<file path="config.mk">
export PLATFORM = ihp-sg13g2
export DESIGN_NAME = wb_intercon_n
export DESIGN_NICKNAME = d
export VERILOG_FILES = /design/src/rtl/wb_intercon_n.sv
export SDC_FILE = /design/constraint.sdc
export NUM_CORES = 1
export LEC_CHECK = 0
export BUFFER_PORTS_ARGS = -buffer_cell sg13g2_buf_4
export CAP_MARGIN = 20
export CORE_MARGIN = 20
export CORE_UTILIZATION = 32
export DETAILED_ROUTE_END_ITERATION = 16
export PLACE_DENSITY = 0.91
export SYNTH_ARGS = -nofsm -noshare
export SYNTH_HDL_FRONTEND = slang
export SYNTH_SLANG_ARGS = --single-unit
</file>
<file path="constraint.sdc">
create_clock -name clk_i -period 1.6 [get_ports clk_i]
set_input_delay 0.16 -clock clk_i [delete_from_list [all_inputs] [get_ports clk_i]]
set_output_delay 0.16 -clock clk_i [all_outputs]
set_load 0.005 [all_outputs]
</file>
<file path="src/rtl/wb_intercon_n.sv">
// Single-master Wishbone interconnect: address-decodes one master onto N slaves,
// with a bus error for unmapped addresses and a per-transfer response timeout.
module wb_intercon_n #(
    parameter int                      data_width  = 32,
    parameter int                      num_slaves  = 4,
    parameter logic [num_slaves*32-1:0] slave_masks = '0,
    parameter logic [num_slaves*32-1:0] slave_addrs = '0,
    parameter int                      timeout     = 255
) (
    input  logic                             clk_i,
    input  logic                             rst_i,
    input  logic [31:0]                      wbm_adr_i,
    input  logic [data_width-1:0]            wbm_dat_i,
    input  logic [data_width/8-1:0]          wbm_sel_i,
    input  logic                             wbm_we_i,
    input  logic                             wbm_cyc_i,
    input  logic                             wbm_stb_i,
    output logic [data_width-1:0]            wbm_dat_o,
    output logic                             wbm_ack_o,
    output logic                             wbm_err_o,
    output logic [31:0]                      wbs_adr_o,
    output logic [data_width-1:0]            wbs_dat_o,
    output logic [data_width/8-1:0]          wbs_sel_o,
    output logic                             wbs_we_o,
    output logic [num_slaves-1:0]            wbs_cyc_o,
    output logic [num_slaves-1:0]            wbs_stb_o,
    input  logic [num_slaves*data_width-1:0] wbs_dat_i,
    input  logic [num_slaves-1:0]            wbs_ack_i,
    input  logic [num_slaves-1:0]            wbs_err_i
);
    typedef enum logic [1:0] {IDLE, ACTIVE, ERR} state_t;

    localparam int          IW      = (num_slaves > 1) ? $clog2(num_slaves) : 1;
    localparam logic [15:0] TO_LAST = 16'(timeout - 1);

    state_t        state, state_n;
    logic [IW-1:0] cur, cur_n, sel;
    logic [15:0]   cnt, cnt_n;
    logic          hit, rsp_ack, rsp_err;

    assign wbs_adr_o = wbm_adr_i;
    assign wbs_dat_o = wbm_dat_i;
    assign wbs_sel_o = wbm_sel_i;
    assign wbs_we_o  = wbm_we_i;

    // Scan downward so the lowest matching index is the last one written.
    always_comb begin
        hit = 1'b0;
        sel = '0;
        for (int k = num_slaves - 1; k >= 0; k--) begin
            if ((wbm_adr_i & slave_masks[k*32 +: 32]) == slave_addrs[k*32 +: 32]) begin
                hit = 1'b1;
                sel = IW'(k);
            end
        end
    end

    assign rsp_ack = wbs_ack_i[cur] & wbm_cyc_i;
    assign rsp_err = wbs_err_i[cur] & wbm_cyc_i;

    always_comb begin
        state_n   = state;
        cur_n     = cur;
        cnt_n     = cnt;
        wbm_dat_o = '0;
        wbm_ack_o = 1'b0;
        wbm_err_o = 1'b0;
        wbs_cyc_o = '0;
        wbs_stb_o = '0;
        case (state)
            IDLE: begin
                if (wbm_cyc_i && wbm_stb_i) begin
                    if (hit) begin
                        cur_n   = sel;
                        cnt_n   = '0;
                        state_n = ACTIVE;
                    end else begin
                        state_n = ERR;
                    end
                end
            end
            ACTIVE: begin
                wbs_cyc_o[cur] = wbm_cyc_i;
                wbs_stb_o[cur] = wbm_stb_i;
                wbm_dat_o      = wbs_dat_i[int'(cur)*data_width +: data_width];
                // An err alongside an ack wins; the ack is suppressed.
                wbm_err_o      = rsp_err;
                wbm_ack_o      = rsp_ack & ~rsp_err;
                if (!wbm_cyc_i || rsp_ack || rsp_err) begin
                    state_n = IDLE;
                    cnt_n   = '0;
                end else if (timeout != 0 && cnt == TO_LAST) begin
                    state_n = ERR;
                    cnt_n   = '0;
                end else begin
                    cnt_n = cnt + 16'd1;
                end
            end
            ERR: begin
                wbm_err_o = 1'b1;
                state_n   = IDLE;
            end
            default: state_n = IDLE;
        endcase
    end

    always_ff @(posedge clk_i) begin
        if (rst_i) begin
            state <= IDLE;
            cur   <= '0;
            cnt   <= '0;
        end else begin
            state <= state_n;
            cur   <= cur_n;
            cnt   <= cnt_n;
        end
    end
endmodule

</file>
==> summary.md, run 1 <==
| Metric | Value |
|---|---|
| Commonest non-fill, non-tap cell in the layout | `buf_4` |
| Initial antenna violation count | `0` |
| Port Buffers | `73` |
| CP max stage cell | `or4_1` |
| IO Pins | `320` |
| DRT Pass-1 Iters | `4` |
| Crit path required time | `1.67 ns` |
| Static leakage | `334 nW` |
| Starting Density | `33.4%` |
| Post-Syn Area | `2840 um^2` |
| Most frequent cells in the layout | `78 x buf_4, 40 x and2_1, 18 x dfrbpq_1, 18 x tiehi` |
| CP Launch Type | `flop` |
| Type of the worst min-delay path | `in -> reg` |
| Global-route wire length before repair | `just under 10 mm` |
| Residual DRC | `0` |
| Count of different cell masters after synthesis | `29` |
| Worst slew pin tran | `between 0.3 and 0.4 ns` |
| Maximum buffer depth of the clock tree | `2` |
| Starting DRT DRC Count | `99` |
| Xor-xnor portion of the synthesized cell area | `4.61%` |
| DIE AREA | `18000 um^2` |
| Post-CTS sizing | `0` |
| CTS root buf | `buf_4` |
| CP dominant cell by count | `buf_1` |
| VDD IR-drop max | `0.00440 V` |
| Final setup fails | `0` |
| Fmax achieved | `0.771 GHz` |
| Area grow syn2layout | `26.4%` |
| Mapped Avg Cell Area | `12.1 um^2` |
| Sequential element share of the synthesized area | `31.1%` |
| CP max stage delay | `0.28 ns` |
| Largest net degree at the start of global routing | `9` |
| Max_slew headroom | `87.4%` |
| Post-CTS Setup Inserts | `0` |
| CTS Buf Count | `5` |
| CTS tree | `done` |
| DR vias | `1376` |
| Crit path kind | `reg -> reg` |
| CTS HTree Levels | `2` |
| Setup_tns | `0 ns` |
| Worst-path fanout max | `7` |
| Worst Path Buf+Inv | `2` |
| Worst path cell trace | `nand3b_1, or4_1, buf_1, buf_1, a21oi_1, mux2_1` |
| Rows | `24` |
| WL/cell | `around 26 um` |
| Fin Hold WS | `0.209 ns` |
| DRT Wirelength | `6.94 mm` |
| Clk sinks | `18` |
| Post-route ant nets | `0` |
| GRT overflow | `0` |
| Worst path arrival time | `1.36 ns` |
| Final nets | `471` |
| Post-Route Skew | `0.00190 ns` |
| Mux cell area share after synthesis | `4.48%` |
| Max Slew Vio Count | `0` |
| Die X | `134 um` |
| Max-fanout violation count | `0` |
| CTS Hold Buffers Added | `0` |
| Status | `finished clean` |
| Number of synthesized register bits | `18` |
| Post-Syn Instances | `234` |
| Dominant combinational cell family by area after synthesis | `simple AND/OR/NAND/NOR gates` |
| Compound-Gate Fraction of Synth Area | `6.14%` |
| Vias per cell | `5.25` |
| RD Place Congestion | `0.570` |
| HPWL Detailed | `6.13 mm` |
| Diode count | `0` |
| Synth warn | `1` |
| Total global-route track usage | `5.05%` |
| Final Instance Area | `3590 um^2` |
| RSZ-0062 raised after global routing | `no` |
| Max_cap viols | `0` |
| DP Area | `around 3500 um^2` |
| Vias in the first global route | `1358` |
| Well Taps | `0` |
| Core region area | `8490 um^2` |
| Simple-Gate Fraction of Synth Area | `27.9%` |
| Hold Vio Cnt, Final | `0` |
| CP delay by family, top | `simple AND/OR/NAND/NOR gates` |
| Clock latency at the later pin of the worst-skew pair | `0.18 ns` |
| Design Power | `0.00100 W` |
| Crit. End Element | `flop` |
| Final Cycle Share | `about four fifths` |
| Pwr dens | `280 nW/um^2` |
| Die span in y | `134 um` |
| Min Clock Period, post-route | `1.30 ns` |
| Clock Pin Slew Worst Setup and Hold Paths | `0.04 ns` |
| Share of cells above drive strength 1 | `32.1%` |
## worst reg2reg max path, stage by stage (launching register included)
cell and delay (ns):
dfrbpq_1 0.23, nand3b_1 0.17, or4_1 0.28, buf_1 0.16, buf_1 0.14, a21oi_1 0.09
mux2_1 0.12
## Yosys cell counts
master	instances	area [um^2]
dfrbpq_1	18	882
buf_1	83	602
nand2b_2	1	14.5
nand3_1	5	45.4
mux2_1	7	127
nand2_1	2	14.5
nor3_1	6	54.4
nor3_2	3	49.0
nor2b_1	1	9.07
a22oi_1	1	10.8
xor2_1	5	72.6
or3_1	1	12.7
inv_1	14	76.2
nor2_1	4	29.0
or4_2	1	16.3
xnor2_1	4	58.1
or2_1	2	18.1
nand3b_1	1	12.7
tiehi	1	7.26
nor4_1	6	65.3
and2_1	40	363
buf_4	2	29.0
nand4_1	2	21.8
tielo	1	7.26
nor4_2	1	21.8
a21oi_1	16	145
buf_2	1	9.07
o21ai_1	2	18.1
or4_1	3	43.5
## report_power, final
| part | internal, W | switching [W] | total (W) |
|---|---|---|---|
| clock | 0.000118 | 0.000102 | 0.000221 |
| sequential | 0.000611 | 0.00000172 | 0.000612 |
| combinational | 0.000105 | 0.0000659 | 0.000171 |
## cell type report
class	instances	area, um^2
multi-input combinational	114	1220
sequential	18	882
fill	516	4910
clock inverter	2	10.9
timing repair buffer	85	1150
clock buffer	5	72.6
inverter	14	76.2
tie	24	174
## state kept, by name, indices dropped and copies added (netlist names)
| name | flops |
|---|---|
| cnt | 16 |
| state | 2 |
## cell families (layout without fill, tap and decap cells)
kind of cell | after synthesis | in the layout
other | 2 | 24
buffers and inverters | 100 | 106
flip-flops | 18 | 18
AND/OR/NAND/NOR | 79 | 79
multiplexers | 7 | 7
AO/OA/AOI/OAI | 19 | 19
XOR/XNOR | 9 | 9
## final timing paths
path                  from        to  slack (ns)  cells after the start
hold reg to reg     cnt[7]    cnt[7]        0.35                      2
hold / removal       rst_i  state[0]        0.21                      3
setup reg to reg  state[1]   cnt[12]        0.30                      6
setup / recovery  state[1]   cnt[12]        0.30                      6
## through the flow
step	util [%]	cells	setup slack, ns
CTS	42.2	262	0.310
finish	42.2	262	0.303
detailed placement	41.2	255	0.337
floorplan	-	256	0.514
global placement	41.2	255	0.351
global route	42.2	262	0.216
## routing by layer
layer / vias to the layer above / routed length [um] / track usage, %
Metal5: - / 0 / 0
Metal3: 63 / 3410 / 8.20
Metal4: 0 / 399 / 1.39
Metal1: 720 / - / -
Metal2: 593 / 3130 / 11.2
Note: power is estimated with default switching activity, not from simulation.
==> inputs of run 2 (changes only) <==
Settings changed: CORE_UTILIZATION 32 to 27, PLACE_DENSITY 0.91 to 0.82.
Clock period 1.6 ns to 1.1 ns, I/O delays scaled along.
==> run 2 against run 1 <==
Effect of this change:
- the flow now finishes with violations (setup timing)
- total power is 57% higher
- non-clock buffer count increased by 21
- sequential power increased by 46%
- via count rose by 9.6%
- critical path type is now reg -> out
- largest power group unchanged
- highest routed layer unchanged
==> summary.md, run 2 (same netlist as run 1, synthesis figures left out) <==
| Metric | Value |
|---|---|
| Share of cells above drive strength 1 | `37.8% (was 32.1%)` |
| Port Buffers | `73 (unchanged)` |
| HPWL Detailed | `6.40 mm (was 6.13 mm)` |
| Sw Ratio | `17.5% (was 16.9%)` |
| Post-route ant nets | `0 (unchanged)` |
| Total global-route track usage | `4.71% (was 5.05%)` |
| Initial antenna violation count | `0 (unchanged)` |
| Clock network power share | `20.7% (was 22.0%)` |
| GRT overflow | `0 (unchanged)` |
| Crit. End Element | `output port (was flop)` |
| Max_cap viols | `0 (unchanged)` |
| Static leakage | `412 nW (was 334 nW)` |
| Reg power frac | `56.5% (was 61.0%)` |
| Pwr dens | `381 nW/um^2 (was 280 nW/um^2)` |
| CTS HTree Levels | `2 (unchanged)` |
| RD Place Congestion | `0.478 (was 0.570)` |
| Setup WS pre-CTS | `-0.0182 ns (was 0.337 ns)` |
| Logic pwr share | `22.8% (was 17.0%)` |
| Max_slew headroom | `91.2% (was 87.4%)` |
| CP Launch Type | `flop (unchanged)` |
| Final setup fails | `1 (was 0)` |
| Register-to-Register Path Depth | `5 (was 6)` |
| WL/cell | `27.5 um (was 26.5 um)` |
| Die X | `142 um (was 134 um)` |
| DRT Pass-1 Iters | `4 (unchanged)` |
| DR vias | `1508 (was 1376)` |
| Biggest regs | `cnt: 16 flops, state: 2 flops (unchanged)` |
| Net Sw Power | `0.000276 W (was 0.000170 W)` |
| CP delay by family, top | `buffers and inverters (was simple AND/OR/NAND/NOR gates)` |
| CTS root buf | `buf_4 (unchanged)` |
| Vias in the first global route | `1382 (was 1358)` |
| Failing checks | `setup timing` |
| VDD IR-drop max | `0.00471 V (was 0.00440 V)` |
| Max Slew Vio Count | `0 (unchanged)` |
| Commonest non-fill, non-tap cell in the layout | `buf_4 (unchanged)` |
| Vias per cell | `5.33 (was 5.25)` |
| Setup_tns | `-0.00799 ns (was 0 ns)` |
| Diode count | `0 (unchanged)` |
| Worst slew pin tran | `0.221 ns (was 0.315 ns)` |
| CP dominant cell by count | `buf_8 (was buf_1)` |
| Final nets | `492 (was 471)` |
| CP max stage cell | `dfrbpq_2 (was or4_1)` |
| Worst Path Buf+Inv | `4 (was 2)` |
| Min Clock Period, post-route | `1.11 ns` |
| DRT Wirelength | `7.79 mm (was 6.94 mm)` |
| Most frequent cells in the layout | `64 x buf_4, 39 x and2_1, 24 x buf_8, 19 x buf_1, 18 x tiehi (was 78 x buf_4, 40 x and2_1, 18 x dfrbpq_1, 18 x tiehi)` |
| Worst path cell trace | `buf_8, nor2b_2, buf_8, buf_2, and2_1, buf_4 (was nand3b_1, or4_1, buf_1, buf_1, a21oi_1, mux2_1)` |
| Max-fanout violation count | `0 (unchanged)` |
| Well Taps | `0 (unchanged)` |
| Final Cycle Share | `101%` |
| Crit path depth | `6 (unchanged)` |
| Fmax achieved | `0.903 GHz` |
| Global-route wire length before repair | `10.2 mm (was 9.92 mm)` |
| Clk sinks | `18 (unchanged)` |
| Area grow syn2layout | `46.1% (was 26.4%)` |
| CTS Hold Buffers Added | `0 (unchanged)` |
| CP max stage delay | `0.21 ns (was 0.28 ns)` |
| Core region area | `10000 um^2 (was 8490 um^2)` |
| Maximum buffer depth of the clock tree | `2 (unchanged)` |
| Crit path required time | `0.99 ns (was 1.67 ns)` |
| Fin cells | `283 (was 262)` |
| Crit path kind | `reg -> out (was reg -> reg)` |
| Number of flip-flops under the largest register name | `16 (unchanged)` |
| Residual DRC | `0 (unchanged)` |
| Placed Instances | `268 (was 255)` |
| Clock latency at the later pin of the worst-skew pair | `0.19 ns (was 0.18 ns)` |
| CTS tree | `done (unchanged)` |
| Rows | `26 (was 24)` |
| Final WS setup | `-0.00799 ns (was 0.303 ns)` |
| Starting DRT DRC Count | `65 (was 99)` |
| Post-Route Skew | `0.00257 ns (was 0.00190 ns)` |
| Fillers | `608 (was 516)` |
| Worst-path fanout max | `5 (was 7)` |
| Hold Vio Cnt, Final | `0 (unchanged)` |
| IO Pins | `320 (unchanged)` |
| Clock Pin Slew Worst Setup and Hold Paths | `0.04 ns (about the same)` |
| Status | `finished with violations (was finished clean)` |
| Fin Hold WS | `0.163 ns (was 0.209 ns)` |
| Type of the worst min-delay path | `in -> reg (unchanged)` |
| Register with the most flip-flops | `cnt (unchanged)` |
| DIE AREA | `20300 um^2 (was 18000 um^2)` |
| RSZ-0062 raised after global routing | `yes (was no)` |
| Largest net degree at the start of global routing | `9 (unchanged)` |
| Pint | `0.00130 W (was 0.000834 W)` |
| Starting Density | `28.2% (was 33.4%)` |
| Die span in y | `142 um (was 134 um)` |
| Worst path arrival time | `1.00 ns (was 1.36 ns)` |
| Worst Hold Depth | `3 (unchanged)` |
| CTS Buf Count | `5 (unchanged)` |
run 2: worst paths after layout:
path | startpoint | to | slack, ns
worst max-delay path | state[0] | wbm_dat_o[21] | -0.008
worst min-delay path | rst_i | state[0] | 0.16
worst max register to register | cnt[6] | cnt[14] | 0.01
worst min register to register | cnt[8] | cnt[8] | 0.34
run 2: per-stage QoR:
step           total power (W)  cell area (um^2)  util (%)
2_1_floorplan          0.00105              3000         -
3_3_place_gp           0.00116              3620      36.1
3_5_place_dp           0.00116              3620      36.1
4_1_cts                0.00153              3840      38.2
5_1_grt                0.00164              4140      41.2
6_report               0.00158              4140      41.2
run 2: worst min-delay path, cell delays in order:
cell	delay [ns]
buf_4	0.07
nor4_1	0.04
or2_1	0.10
run 2: per-layer routing:
metal / GRT usage [%] / routed length (um)
Metal2: 10.6 / 3610
Metal3: 7.70 / 3750
Metal4: 1.05 / 438
Metal5: 0 / 0
run 2: power by group through the flow:
stage          clock network (W)  registers [W]  logic, W
3_3_place_gp                   0       0.000900  0.000257
5_1_grt                 0.000367       0.000891  0.000380
4_1_cts                 0.000343       0.000891  0.000298
3_5_place_dp                   0       0.000900  0.000262
6_report                0.000327       0.000892  0.000359
2_1_floorplan                  0       0.000900  0.000147
run 2: cell type report:
cell class | instances | area (um^2) | share of cell area, %
Sequential cell | 18 | 889 | 21.5
Multi-Input combinational cell | 114 | 1250 | 30.2
Inverter | 14 | 76.2 | 1.84
Clock inverter | 2 | 10.9 | 0.263
Timing Repair Buffer | 106 | 1670 | 40.3
Tie cell | 24 | 174 | 4.20
Clock buffer | 5 | 72.6 | 1.75
run 2: timing repair:
action	CTS	global route
setup buffers	4	4
endpoints found under the setup margin	34	46
resized for setup	14	31
pin swaps	4	28
==> inputs of run 3 (changes only) <==
Settings changed: RECOVER_POWER set to 100.
==> run 3 against run 2 <==
Effect of this change:
- the run still ends with setup timing unresolved
- clock power about the same
- die area unchanged
- routed wire length is the same
- first-iteration DRC count unchanged
- flip-flop and latch count is the same
- clock-buffer cell count did not move
- non-clock buffer count unchanged
- sequential share of layout area barely moved
- critical endpoint unchanged
- largest cell class unchanged
==> summary.md, run 3 (same netlist as run 1, synthesis figures left out) <==
| Metric | Value |
|---|---|
| Most frequent cells in the layout | `64 x buf_4, 39 x and2_1, 24 x buf_8, 19 x buf_1, 18 x tiehi (unchanged)` |
| CTS Buf Count | `5 (unchanged)` |
| Pint | `0.00130 W (about the same)` |
| Fin cells | `283 (unchanged)` |
| Clk sinks | `18 (unchanged)` |
| Worst Min Path Start | `rst_i (unchanged)` |
| Grt Metal3 use | `7.70% (unchanged)` |
| Initial antenna violation count | `0 (unchanged)` |
| DP Area | `3620 um^2 (unchanged)` |
| Clock network power share | `20.7% (about the same)` |
| Worst Hold Depth | `3 (unchanged)` |
| Max_cap viols | `0 (unchanged)` |
| Register-to-Register Path Depth | `5 (unchanged)` |
| Logic pwr share | `22.8% (about the same)` |
| Hold Path Sink | `state[0] (unchanged)` |
| Sw Ratio | `17.5% (about the same)` |
| CTS Hold Buffers Added | `0 (unchanged)` |
| Starting DRT DRC Count | `65 (unchanged)` |
| Rows | `26 (unchanged)` |
| GR Layer Usage Metal4 | `1.05% (unchanged)` |
| Crit path required time | `0.99 ns (about the same)` |
| DRT Pass-1 Iters | `4 (unchanged)` |
| Maximum buffer depth of the clock tree | `2 (unchanged)` |
| Final Instance Area | `4140 um^2 (about the same)` |
| Residual DRC | `0 (unchanged)` |
| Worst r2r src | `cnt[6] (unchanged)` |
| IO Pins | `320 (unchanged)` |
| CP max stage cell | `dfrbpq_2 (unchanged)` |
| Setup_tns | `-0.00799 ns (about the same)` |
| Clock Pin Slew Worst Setup and Hold Paths | `0.04 ns (about the same)` |
| Fillers | `608 (unchanged)` |
| Status | `finished with violations (unchanged)` |
| Type of the worst min-delay path | `in -> reg (unchanged)` |
| R2R setup slack | `0.01 ns (about the same)` |
| CP max stage delay | `0.21 ns (about the same)` |
| FF-to-FF End | `cnt[14] (unchanged)` |
| Well Taps | `0 (unchanged)` |
| Final WS setup | `-0.00799 ns (about the same)` |
| CTS tree | `done (unchanged)` |
| DRT Wirelength | `7.79 mm (unchanged)` |
| Design Power | `0.00158 W (about the same)` |
| Worst path cell trace | `buf_8, nor2b_2, buf_8, buf_2, and2_1, buf_4 (unchanged)` |
| Vias per cell | `5.33 (unchanged)` |
| Max_slew headroom | `91.2% (unchanged)` |
| Failing checks | `setup timing (unchanged)` |
| Area grow syn2layout | `46.1% (about the same)` |
| Worst slew pin tran | `0.221 ns (unchanged)` |
| WL/cell | `27.5 um (unchanged)` |
| Min Clock Period, post-route | `1.11 ns (about the same)` |
| Worst path arrival time | `1.00 ns (about the same)` |
| Final Cycle Share | `101% (about the same)` |
| Post-Route Skew | `0.00257 ns (unchanged)` |
| HPWL Detailed | `6.40 mm (unchanged)` |
| Final nets | `492 (unchanged)` |
| Share of cells above drive strength 1 | `37.5% (was 37.8%)` |
| RD Place Congestion | `0.478 (unchanged)` |
| Port Buffers | `73 (unchanged)` |
| Die X | `142 um (unchanged)` |
| Hold Vio Cnt, Final | `0 (unchanged)` |
| Worst-path fanout max | `5 (unchanged)` |
| DR vias | `1508 (unchanged)` |
| Core region area | `10000 um^2 (unchanged)` |
| Net Sw Power | `0.000276 W (about the same)` |
| Pwr dens | `381 nW/um^2 (about the same)` |
| Starting Density | `28.2% (unchanged)` |
| Crit path kind | `reg -> out (unchanged)` |
| Crit. End Element | `output port (unchanged)` |
| Static leakage | `412 nW (about the same)` |
| Global-route wire length before repair | `10.2 mm (unchanged)` |
| Number of flip-flops under the largest register name | `16 (unchanged)` |
| Layer with the highest usage | `Metal2 (unchanged)` |
| Diode count | `0 (unchanged)` |
| Fmax achieved | `0.903 GHz (about the same)` |
| CTS root buf | `buf_4 (unchanged)` |
| Register with the most flip-flops | `cnt (unchanged)` |
| GR Layer Usage Metal2 | `10.6% (unchanged)` |
| Vias in the first global route | `1382 (unchanged)` |
| Commonest non-fill, non-tap cell in the layout | `buf_4 (unchanged)` |
| VDD IR-drop max | `0.00471 V (about the same)` |
| GRT overflow | `0 (unchanged)` |
| Post-route ant nets | `0 (unchanged)` |
| RSZ-0062 raised after global routing | `yes (unchanged)` |
| Biggest regs | `cnt: 16 flops, state: 2 flops (unchanged)` |
| Final setup fails | `1 (unchanged)` |
| CTS HTree Levels | `2 (unchanged)` |
| CP dominant cell by count | `buf_8 (unchanged)` |
| Max Slew Vio Count | `0 (unchanged)` |
| Total global-route track usage | `4.71% (unchanged)` |
| Reg power frac | `56.5% (about the same)` |
| Clock latency at the later pin of the worst-skew pair | `0.19 ns (about the same)` |
| Placed Instances | `268 (unchanged)` |
| Max-fanout violation count | `0 (unchanged)` |
| DIE AREA | `20300 um^2 (unchanged)` |
| Fin Hold WS | `0.163 ns (about the same)` |
| Largest net degree at the start of global routing | `9 (unchanged)` |
| CP Launch Type | `flop (unchanged)` |
| Die span in y | `142 um (unchanged)` |
run 3: cell types whose count changed in the layout (fill, tap and decap cells not counted):
cell      change
dfrbpq_1      +1
dfrbpq_2      -1
run 3: metrics by stage:
| stage | worst slack [ns] | utilization [%] |
|---|---|---|
| after global routing | -0.0536 | 41.2 |
| final | -0.00799 | 41.2 |
| after floorplan | 0.0141 | - |
| after detailed placement | -0.0182 | 36.1 |
| after global placement | -0.00226 | 36.1 |
| after CTS | 0.00245 | 38.2 |
run 3: layout make-up:
| type | count | area, um^2 | share of cell area, % |
|---|---|---|---|
| Timing Repair Buffer | 106 | 1670 | 40.3 |
| Tie cell | 24 | 174 | 4.20 |
| Sequential cell | 18 | 887 | 21.4 |
| Inverter | 14 | 76.2 | 1.84 |
| Clock buffer | 5 | 72.6 | 1.75 |
| Clock inverter | 2 | 10.9 | 0.263 |
| Multi-Input combinational cell | 114 | 1250 | 30.2 |
run 3: power groups by stage:
stage,logic (W),registers (W),clock network (W)
floorplan,0.000147,0.000900,0
global placement,0.000257,0.000900,0
detailed placement,0.000262,0.000900,0
CTS,0.000298,0.000891,0.000343
global route,0.000380,0.000891,0.000367
finish,0.000359,0.000892,0.000327
run 3: worst max-delay path, delay by kind of cell, from the launching register on:
| kind | cells | cell delay, ns |
|---|---|---|
| and+or+nand+nor | 2 | 0.23 |
| DFF | 1 | 0.21 |
| buffers and inverters | 4 | 0.36 |
run 3: layer usage:
metal   routed length, um  up-vias  share of wire, %
Metal1                  -      768                 -
Metal2               3610      659                46
Metal3               3750       81                48
Metal4                438        0               5.6
Metal5                  0        -                 0
run 3: worst max-delay path by stage:
stage / startpoint / end / slack (ns) / cells past startpoint
floorplan: cnt[5] / cnt[14] / 0.01 / 5
global placement: state[1] / cnt[2] / -0.002 / 4
detailed placement: state[1] / cnt[2] / -0.02 / 4
CTS: state[0] / wbm_dat_o[12] / 0.002 / 6
global route: state[0] / wbm_dat_o[21] / -0.05 / 6
finish: state[0] / wbm_dat_o[21] / -0.008 / 6
run 3: timing repair:
action                                  4_1_cts  5_1_grt
setup buffers                                 4        4
pin swaps                                     4       28
endpoints found under the setup margin       34       46
gates resized for setup                      14       31
